### src/rtl/audio_avg_filter_stream.sv
// Streaming moving average over a run-time power-of-two window, kept in a circular history RAM; handshake at T -> out_valid at T+3.
// One sample in flight: in_ready only in IDLE, out_data held until out_ready; a window change flushes the history first.
module audio_avg_filter_stream #(
  parameter int DATA_W        = 8,
  parameter int LOG2_MAX_TAPS = 3,
  parameter int SUM_W         = DATA_W + LOG2_MAX_TAPS
) (
  input  logic              clk,
  input  logic              rst,
  input  logic [3:0]        tap_sel,
  input  logic [DATA_W-1:0] in_data,
  input  logic              in_valid,
  output logic              in_ready,
  output logic [DATA_W-1:0] out_data,
  output logic              out_valid,
  input  logic              out_ready,
  output logic              primed,
  output logic              busy_clear
);

  localparam int MAX_TAPS = 1 << LOG2_MAX_TAPS;
  localparam int AW       = LOG2_MAX_TAPS;
  localparam int CW       = LOG2_MAX_TAPS + 1;

  typedef enum logic [2:0] {CLEAR, IDLE, READ, UPDATE, HOLD} state_t;

  state_t            state;
  state_t            state_nxt;
  logic [3:0]        k_sel;
  logic [3:0]        active_k;
  logic [AW-1:0]     clear_cnt;
  logic [AW-1:0]     wr_ptr;
  logic [AW-1:0]     rd_addr;
  logic [CW-1:0]     fill_cnt;
  logic [CW-1:0]     n_taps;
  logic [SUM_W-1:0]  sum;
  logic [SUM_W-1:0]  sum_nxt;
  logic [DATA_W-1:0] x;
  logic [DATA_W-1:0] old;
  logic [DATA_W-1:0] ram [MAX_TAPS];
  logic              ram_we;
  logic [AW-1:0]     ram_wa;
  logic [DATA_W-1:0] ram_wd;
  logic              accept;

  assign k_sel   = (tap_sel > 4'(LOG2_MAX_TAPS)) ? 4'(LOG2_MAX_TAPS) : tap_sel;
  assign n_taps  = CW'(1) << active_k;
  // For a full window the low bits of N are zero, so the slot about to be overwritten is read.
  assign rd_addr = wr_ptr - n_taps[AW-1:0];
  // The window sum always fits, so modular wrap of the intermediate sum+x is harmless.
  assign sum_nxt = sum + SUM_W'(x) - SUM_W'(old);
  assign primed  = !rst && (fill_cnt == n_taps);

  always_ff @(posedge clk) begin
    if (rst) state <= CLEAR;
    else     state <= state_nxt;
  end

  always_comb begin
    state_nxt  = state;
    in_ready   = 1'b0;
    busy_clear = 1'b0;
    accept     = 1'b0;
    ram_we     = 1'b0;
    ram_wa     = clear_cnt;
    ram_wd     = '0;
    case (state)
      CLEAR: begin
        busy_clear = 1'b1;
        ram_we     = 1'b1;
        if (clear_cnt == AW'(MAX_TAPS - 1)) state_nxt = IDLE;
      end
      IDLE: begin
        if (k_sel != active_k) begin
          state_nxt = CLEAR;
        end else begin
          in_ready = 1'b1;
          if (in_valid) begin
            accept    = 1'b1;
            state_nxt = READ;
          end
        end
      end
      READ: state_nxt = UPDATE;
      UPDATE: begin
        ram_we    = 1'b1;
        ram_wa    = wr_ptr;
        ram_wd    = x;
        state_nxt = HOLD;
      end
      HOLD: if (out_ready) state_nxt = IDLE;
      default: state_nxt = CLEAR;
    endcase
    if (rst) begin
      in_ready   = 1'b0;
      busy_clear = 1'b1;
      accept     = 1'b0;
      ram_we     = 1'b0;
    end
  end

  always_ff @(posedge clk) begin
    if (rst) begin
      clear_cnt <= '0;
      wr_ptr    <= '0;
      sum       <= '0;
      fill_cnt  <= '0;
      active_k  <= k_sel;
      out_valid <= 1'b0;
      out_data  <= '0;
    end else begin
      case (state)
        CLEAR: begin
          clear_cnt <= clear_cnt + AW'(1);
          wr_ptr    <= '0;
          sum       <= '0;
          fill_cnt  <= '0;
          active_k  <= k_sel;
        end
        IDLE: begin
          if (k_sel != active_k) clear_cnt <= '0;
        end
        UPDATE: begin
          sum       <= sum_nxt;
          wr_ptr    <= wr_ptr + AW'(1);
          fill_cnt  <= (fill_cnt == n_taps) ? fill_cnt : fill_cnt + CW'(1);
          out_data  <= DATA_W'(sum_nxt >> active_k);
          out_valid <= 1'b1;
        end
        HOLD: begin
          if (out_ready) out_valid <= 1'b0;
        end
        default: ;
      endcase
    end
  end

  // History RAM: synchronous read on accept, single write port shared by flush and update.
  always_ff @(posedge clk) begin
    if (accept) begin
      x   <= in_data;
      old <= ram[rd_addr];
    end
    if (ram_we) ram[ram_wa] <= ram_wd;
  end

endmodule

### config.mk
export PLATFORM = asap7
export DESIGN_NAME = audio_avg_filter_stream
export DESIGN_NICKNAME = d
export VERILOG_FILES = /design/src/rtl/audio_avg_filter_stream.sv
export SDC_FILE = /design/constraint.sdc
export NUM_CORES = 1
export LEC_CHECK = 0
export BUFFER_PORTS_ARGS = -buffer_cell BUFx2_ASAP7_75t_R
export CORE_UTILIZATION = 62
export CORNER = BC
export DETAILED_ROUTE_END_ITERATION = 16
export GPL_ROUTABILITY_DRIVEN = 0
export PLACE_DENSITY = 0.82
export SLEW_MARGIN = 20
export SYNTH_ARGS = -nofsm -noshare
export SYNTH_HDL_FRONTEND = slang
export SYNTH_SLANG_ARGS = --single-unit
### constraint.sdc
# times in ps, capacitances in fF
create_clock -name clk -period 370 [get_ports clk]
set_clock_uncertainty 20 [all_clocks]
set_input_delay 74 -clock clk [delete_from_list [all_inputs] [get_ports clk]]
set_output_delay 74 -clock clk [all_outputs]
set_load 1 [all_outputs]
==> results.ini, run 1 <==
[outcome]
status=completed

[yosys]
ys_seq_area_share_pct=35.5
avgSynthCellArea_sq_um=0.131
yosys_warnings=1
synth_compound_area_share_pct=25.7
syn_nets=745
synth_simple_gate_area_share_pct=22.8
syn_area_sq_um=94.4
synth_comb_area_leader=compound AO/OA/AOI/OAI gates
synth_seq_cells=115
synthAdderAreaFrac_pct=2.78
synthFlopType=DFFHQNx1
yosysUniqueCellTypes=45
async_reset_ff_share_pct=0
synth_cells=720
synth_xor_area_share_pct=4.14

[layout]
final_common_cell=DFFHQNx1
layout.cells.non_filler=835
drive_gt1_share_pct=34.9
stdcell_area_sq_um=99.7
area_growth_pct=5.57
fin_util_pct=66.6
num-fill-cells=699
antenna_cells=0
final_nets=757
ff_latch_area_sq_um=33.5
multi_input_area_sq_um=52.4
mostFrequentLayoutCells=DFFHQNx1, NAND2x1, OA21x2

[cts]
cts_root_buffer=BUFx4
cts-buffers-inserted=17
cts.reportedPaths.clkPinSlew_ps=11
clock-sinks=115
clock_path_buffers=2
clk_latency_ps=62
postCtsSetupRepairBufs=0
cts_resized=0
cts_tree=built
hold_buffers=0
htreeDepth=4

[pwr]
comb_power_share_pct=26.6
ir_drop_mv=4.41
p_switching_mw=0.463
swShare_pct=27.1
power_frac_seq_pct=40.2
p_clk_share_pct=33.2
leakagePower_nw=64.1
p_int_mw=1.25
power.density_nw_per_um2=17200

[worst_setup_path]
path_delay_family=adder cells
cp-start-kind=flop
critPathSlowestCell=FAx1
crit_chain=FAx1 > FAx1 > INVx1 > MAJx2 > OA21x2 > OA21x2 > XOR2x2 > AO221x1 > AO21x1 > OA31x2
cp-end-kind=flop
cp.arrival_ps=382
cp.required_ps=402
crit_path_max_fanout=5
critPathBufInv=1
max_stage_delay_ps=78
setup.worst_path.class=reg2reg

[die]
io_pins=28
row_count=45
die_area_sq_um=206
initial_utilization_pct=63.1
die_w_um=14.3
die_height_um=14.3
core_area_sq_um=150

[detailed_routing]
drtAntennaViolNets=0
viasPerCell=7.56
drt_wl_total_um=1710
wl_m3_um=860
dr_wl_m4_um=179
drt_first_pass_iters=4
wl_m2_um=638
drcViolationCount=0
detailedRoute.firstIterationViolations=190
via_count=6310
wire_per_inst_um=2.05

[global_routing]
grt_max_degree=33
grt_pass1_wl_um=2790
grt_pass1_vias=5877
grt_overflow=0
track_usage_pct=10.4

[timing]
finalCriticalPeriod_ps=350
hold_viol=0
slew-limit-headroom_pct=62.6
slew_violations=0
setup_violations=0
fmax_mhz=2850
period_share_pct=94.7
tns_ps=0
rsz0062_at_grt=false
tightest_slew_ps=120

[place]
place_area_sq_um=94.4
dp_cells=803
portBuffers=27
hpwl_um=1170

[job]
cap_violations=0

[hold_path]
hold_class=in2reg

-- logic make-up (layout without fill, tap and decap cells) --
| family | after synthesis | count (layout) |
|---|---|---|
| AO/OA/AOI/OAI | 218 | 218 |
| XOR/XNOR | 24 | 24 |
| adder cells (fa/ha/maj) | 15 | 15 |
| buffers and inverters | 108 | 133 |
| flip-flops | 115 | 115 |
| AND/OR/NAND/NOR | 240 | 240 |
-- cells in the mapped netlist (2+ instances only) --
cell type,instances,share of area [%]
AND4x1,6,0.65
BUFx3,4,0.37
INVx2,4,0.25
XNOR2x1,4,0.74
AO221x1,4,0.62
OAI22x1,5,0.77
XNOR2x2,11,1.9
OR2x2,3,0.28
BUFx12f,7,1.9
AO21x2,6,0.65
AND2x2,41,3.8
OR5x1,2,0.25
AND3x1,19,1.8
INVx1,57,2.6
OAI21x1,8,0.99
DFFHQNx1,115,36
AO22x1,5,0.69
OR3x1,37,3.4
BUFx2,21,1.6
BUFx6f,12,1.9
NOR2x1,43,4.0
OA21x2,74,8.0
FAx1,9,1.9
OA211x2,28,3.5
AOI211x1,19,3.5
OR4x1,6,0.65
AND5x1,2,0.25
XOR2x2,9,1.5
MAJx2,6,0.83
NAND2x1,76,7.0
AOI21x1,8,0.99
AO21x1,56,5.2
-- area by class of cell --
type                    instances  area share (%)
inverters                      63            2.90
flip-flops and latches        115            33.6
clock buffers                  27            4.89
well taps                      90            2.63
repair buffers                 38            2.94
multi-input cells             497            52.6
clock inverters                 5           0.424
-- worst reg2reg max path, stage delays in order (launching register included) --
cell and delay [ps]:
DFFHQNx1 43, FAx1 78, FAx1 38, INVx1 13
MAJx2 23, OA21x2 21, OA21x2 19, XOR2x2 28
AO221x1 23, AO21x1 14, OA31x2 21
-- power groups by stage --
stage / Sequential (mW) / Combinational (mW) / Clock, mW
finish: 0.687 / 0.456 / 0.569
global route: 0.692 / 0.474 / 0.587
CTS: 0.687 / 0.454 / 0.571
detailed placement: 0.700 / 0.451 / 0
global placement: 0.698 / 0.446 / 0
floorplan: 0.694 / 0.426 / 0
-- per-stage QoR --
step                worst slack [ps]  power [mW]  hold WS (ps)
finish                          19.7        1.71          7.17
global route                    12.7        1.75          4.20
CTS                             23.2        1.71          5.13
detailed placement              22.3        1.15          22.5
global placement                27.3        1.14          21.9
floorplan                       28.9        1.12          19.6
-- worst paths after layout --
path / from / to / slack [ps] / depth (start not counted)
min: in_data[4] / x[4] / 7 / 2
max: x[1] / out_data[6] / 20 / 10
min reg2reg: old[0] / old[0] / 23 / 1
max reg2reg: x[1] / out_data[6] / 20 / 10
-- registers in the layout (all words and copies together) (netlist names) --
signal     cells
ram           64
sum           11
old            8
out_data       8
x              8
fill_cnt       4
clear_cnt      3
state          3
wr_ptr         3
active_k       2
out_valid      1
-- per-layer routing --
layer	part of all wire [%]	track usage, %
M3	50	20.8
M7	0	0
M6	0	0
M5	2.0	3.03
M2	37	24.1
M4	10	2.66
Power figures use the tool's default switching activity.
==> run 2: changes to the inputs <==
--- a/config.mk
+++ b/config.mk
@@ -10,7 +10,9 @@
 export CORNER = BC
 export DETAILED_ROUTE_END_ITERATION = 16
 export GPL_ROUTABILITY_DRIVEN = 0
+export HOLD_SLACK_MARGIN = 2.0
 export PLACE_DENSITY = 0.82
+export REMOVE_ABC_BUFFERS = 1
 export SLEW_MARGIN = 20
 export SYNTH_ARGS = -nofsm -noshare
 export SYNTH_HDL_FRONTEND = slang
==> run 2 against run 1 <==
Against the previous run: maximum frequency down 2.3%; sequential share of layout area down 0.20 points; cell area up 0.59%; clock power up 7.6%; cell count up 0.12%; core utilization up 0.39 points; critical path depth unchanged; die area unchanged.
==> results.ini, run 2 (synthesis results as in run 1) <==
[place]
hpwl_um=1160
portBuffers=27
place_area_sq_um=94.4

[layout]
final_nets=758
reg_top3=ram: 64 flops, sum: 11 flops
ff_latch_area_sq_um=33.5
antenna_cells=0
drive_gt1_share_pct=35.0
num-fill-cells=712
final_common_cell=DFFHQNx1
multi_input_area_sq_um=52.4
fin_util_pct=67.0
mostFrequentLayoutCells=DFFHQNx1, NAND2x1, OA21x2
largest_register=ram
largest_register_ffs=64
area_growth_pct=6.19
stdcell_area_sq_um=100

[pwr]
power.density_nw_per_um2=17500
p_switching_mw=0.480
p_clk_share_pct=34.8
leakagePower_nw=64.8
power_mw=1.76
power_frac_seq_pct=39.1
p_int_mw=1.28
ir_drop_mv=4.50
swShare_pct=27.3
comb_power_share_pct=26.1

[detailed_routing]
drt_first_pass_iters=4
wire_per_inst_um=2.05
drcViolationCount=0
drtAntennaViolNets=0
viasPerCell=7.60
via_count=6356
detailedRoute.firstIterationViolations=109
drt_wl_total_um=1710

[die]
io_pins=28
die_height_um=14.3
core_area_sq_um=150
initial_utilization_pct=63.1
die_area_sq_um=206
row_count=45
die_w_um=14.3

[worst_setup_path]
setup.worst_path.class=reg2reg
cp.arrival_ps=395
cp-end-kind=flop
cp-start-kind=flop
r2r.worst_path.cells=10
crit_path_max_fanout=6
cp.required_ps=406

[cts]
cts.reportedPaths.clkPinSlew_ps=12
clk_latency_ps=62
clock-sinks=115
cts-buffers-inserted=17
htreeDepth=4
cts_root_buffer=BUFx4
clock_path_buffers=2
cts_tree=built

[timing]
setup_violations=0
period_share_pct=96.9
slew_violations=0
hold_viol=0
fmax_mhz=2790
rsz0062_at_grt=false
tns_ps=0
tightest_slew_ps=121
finalCriticalPeriod_ps=359
whs_ps=6.66
slew-limit-headroom_pct=62.1

[hold_path]
hold_class=in2reg
holdPathStages=2

[global_routing]
grt_pass1_vias=5978
grt_max_degree=33
grt_pass1_wl_um=2800
track_usage_pct=10.4
grt_overflow=0

[outcome]
status=completed

[job]
cap_violations=0

run 2: cell type report:
class | count | share of cell area (%)
inverters | 63 | 2.88
flip-flops and latches | 115 | 33.4
multi-input cells | 497 | 52.3
clock inverters | 7 | 0.684
well taps | 90 | 2.62
clock buffers | 25 | 5.03
repair buffers | 39 | 3.07
run 2: worst max-delay path: stages, from the launching register on:
cell and delay (ps):
DFFHQNx1 47, FAx1 75, FAx1 38, INVx1 12, MAJx2 23, OA21x2 21
OAI21x1 24, XNOR2x2 35, XNOR2x1 16, AO221x1 21, OA21x2 17
run 2: per-layer routing:
layer  global-route usage (%)  wire (um)  vias up
M4                       2.28        149       49
M3                       22.2        893      385
M1                          -          -     2458
M7                          0          0        -
M2                       22.4        628     3464
M6                          0          0        0
M5                       3.27         43        0
run 2: worst paths after layout:
path	startpoint	slack [ps]	end
worst max-delay path	x[1]	11	out_data[5]
worst max register to register	x[1]	11	out_data[5]
worst min-delay path	in_data[4]	7	x[4]
worst min register to register	old[0]	23	old[0]
run 2: metrics by stage:
| stage | setup slack (ps) | cells |
|---|---|---|
| 2_1_floorplan | -244 | 675 |
| 3_3_place_gp | 13.9 | 803 |
| 3_5_place_dp | 5.86 | 803 |
| 4_1_cts | 7.20 | 835 |
| 5_1_grt | 2.70 | 836 |
| 6_report | 11.3 | 836 |
run 2: power groups by stage:
stage	Clock [mW]	Sequential (mW)	Combinational, mW
after floorplan	0	0.695	0.414
after global placement	0	0.699	0.446
after detailed placement	0	0.700	0.452
after CTS	0.614	0.687	0.455
after global routing	0.629	0.692	0.475
final	0.612	0.687	0.459
run 2: timing repair:
| item | 4_1_cts | 5_1_grt |
|---|---|---|
| setup buffers | 0 | 1 |
| endpoints found under the setup margin | 0 | 2 |
| resized for setup | 0 | 0 |
| hold buffers | 0 | 0 |
==> run 3: changes to the inputs <==
--- a/config.mk
+++ b/config.mk
@@ -6,6 +6,7 @@
 export NUM_CORES = 1
 export LEC_CHECK = 0
 export BUFFER_PORTS_ARGS = -buffer_cell BUFx2_ASAP7_75t_R
+export CORE_MARGIN = 3
 export CORE_UTILIZATION = 62
 export CORNER = BC
 export DETAILED_ROUTE_END_ITERATION = 16
@@ -17,3 +18,4 @@
 export SYNTH_ARGS = -nofsm -noshare
 export SYNTH_HDL_FRONTEND = slang
 export SYNTH_SLANG_ARGS = --single-unit
+export TNS_END_PERCENT = 20
==> run 3 against run 2 <==
Against the previous run: non-clock buffer count shrank 4; critical path type unchanged; maximum frequency grew 1.2%; critical endpoint is now out_data[6]; flip-flop and latch count did not move; core utilization grew 1.8 points.
==> results.ini, run 3 (synthesis results as in run 1) <==
[outcome]
status=completed

[worst_setup_path]
cp-start-kind=flop
crit_chain=FAx1 > FAx1 > INVx1 > MAJx2 > OA21x2 > OA21x2 > XOR2x2 > AO221x1 > AO21x1 > OA31x2
r2r.worst_path.cells=10
cp.required_ps=402
crit_end=out_data[6]
cp.arrival_ps=386
max_stage_delay_ps=80
r2r_start=x[1]
cp-end-kind=flop
r2r-end=out_data[6]
crit_path_max_fanout=5
critPathSlowestCell=FAx1
setup.worst_path.class=reg2reg
crit_start=x[1]
ff2ff_setup_slack_ps=16

[timing]
setup_violations=0
hold_viol=0
whs_ps=7.06
fmax_mhz=2820
rsz0062_at_grt=false
tns_ps=0
slew-limit-headroom_pct=62.3
finalCriticalPeriod_ps=354
tightest_slew_ps=121
slew_violations=0
period_share_pct=95.7

[cts]
cts_root_buffer=BUFx4
clock_path_buffers=2
htreeDepth=4
cts-buffers-inserted=17
cts.reportedPaths.clkPinSlew_ps=12
postCtsSetupRepairBufs=0
clk_latency_ps=62
clock-sinks=115
cts_resized=0
cts_tree=built
hold_buffers=0

[layout]
drive_gt1_share_pct=34.6
mostFrequentLayoutCells=DFFHQNx1, NAND2x1, OA21x2
final_nets=754
antenna_cells=0
largest_register_ffs=64
largest_register=ram
ff_latch_area_sq_um=33.5
reg_top3=ram: 64 flops, sum: 11 flops
area_growth_pct=6.67
final_common_cell=DFFHQNx1
layout.cells.non_filler=830
multi_input_area_sq_um=52.4
fin_util_pct=68.8
num-fill-cells=711

[die]
io_pins=28
core_area_sq_um=146
die_height_um=18.3
die_area_sq_um=336
row_count=44
initial_utilization_pct=64.5
die_w_um=18.3

[global_routing]
grt_pass1_wl_um=2790
grt_max_degree=33
grt_overflow=0
track_usage_pct=6.17
grt_pass1_vias=5797

[detailed_routing]
drt_first_pass_iters=4
detailedRoute.firstIterationViolations=213
drt_wl_total_um=1700
drtAntennaViolNets=0
drcViolationCount=0
via_count=6253
viasPerCell=7.53
wire_per_inst_um=2.05

[hold_path]
hold_class=in2reg

[pwr]
ir_drop_mv=5.07
power_mw=1.83
leakagePower_nw=65.3
power.density_nw_per_um2=18200

[place]
hpwl_um=1190
portBuffers=27
dp_cells=798

[job]
cap_violations=0

==> run 3: changes by cell type in the layout (fill, tap and decap cells not counted) <==
cell    before  now
BUFx3       11    7
BUFx2       30   28
BUFx24       2    4
BUFx12       2    3
BUFx4f       1    2
INVx5        3    2
INVx6        2    1
==> run 3: worst min-delay path by stage <==
| stage | cells after the start | end | slack (ps) | start |
|---|---|---|---|---|
| after floorplan | 1 | old[0] | 20 | old[0] |
| after CTS | 2 | x[3] | 4 | in_data[3] |
| after global placement | 1 | old[0] | 22 | old[0] |
| after global routing | 2 | x[3] | 4 | in_data[3] |
| final | 2 | x[3] | 7 | in_data[3] |
| after detailed placement | 1 | old[0] | 23 | old[0] |
==> run 3: area by class of cell <==
type / count / area share (%)
inverter: 63 / 2.87
timing repair buffer: 35 / 2.71
sequential: 115 / 33.3
clock inverter: 5 / 0.463
multi-input combinational: 497 / 52.0
tap: 88 / 2.55
clock buffer: 27 / 6.08
==> run 3: through the flow <==
step | worst slack (ps) | instance area, sq um
after floorplan | -244 | 88.8
after global placement | 21.8 | 94.1
after detailed placement | 14.6 | 94.1
after CTS | 19.4 | 101
after global routing | 3.34 | 101
final | 15.7 | 101
==> run 3: critical path, delay by kind of cell (launching register included) <==
kind / cells / cell delay [ps]
DFF: 1 / 49
buffers and inverters: 1 / 12
AOI/OAI and AO/OA: 5 / 94
xor gates and xnor gates: 1 / 28
adders and majority gates: 3 / 141
==> run 3: metal layers <==
metal	vias to the layer above	global-route usage [%]	wire, um
M1	2449	-	-
M6	0	0	0
M5	0	1.59	44
M4	42	2.11	180
M2	3390	13.6	638
M7	-	0	0
M3	372	12.5	836
==> run 3: power breakdown <==
part	leakage (nW)	total (mW)	switching (mW)	internal, mW
clock	6.29	0.694	0.216	0.478
sequential	17.6	0.687	0.0688	0.618
combinational	41.4	0.454	0.189	0.265
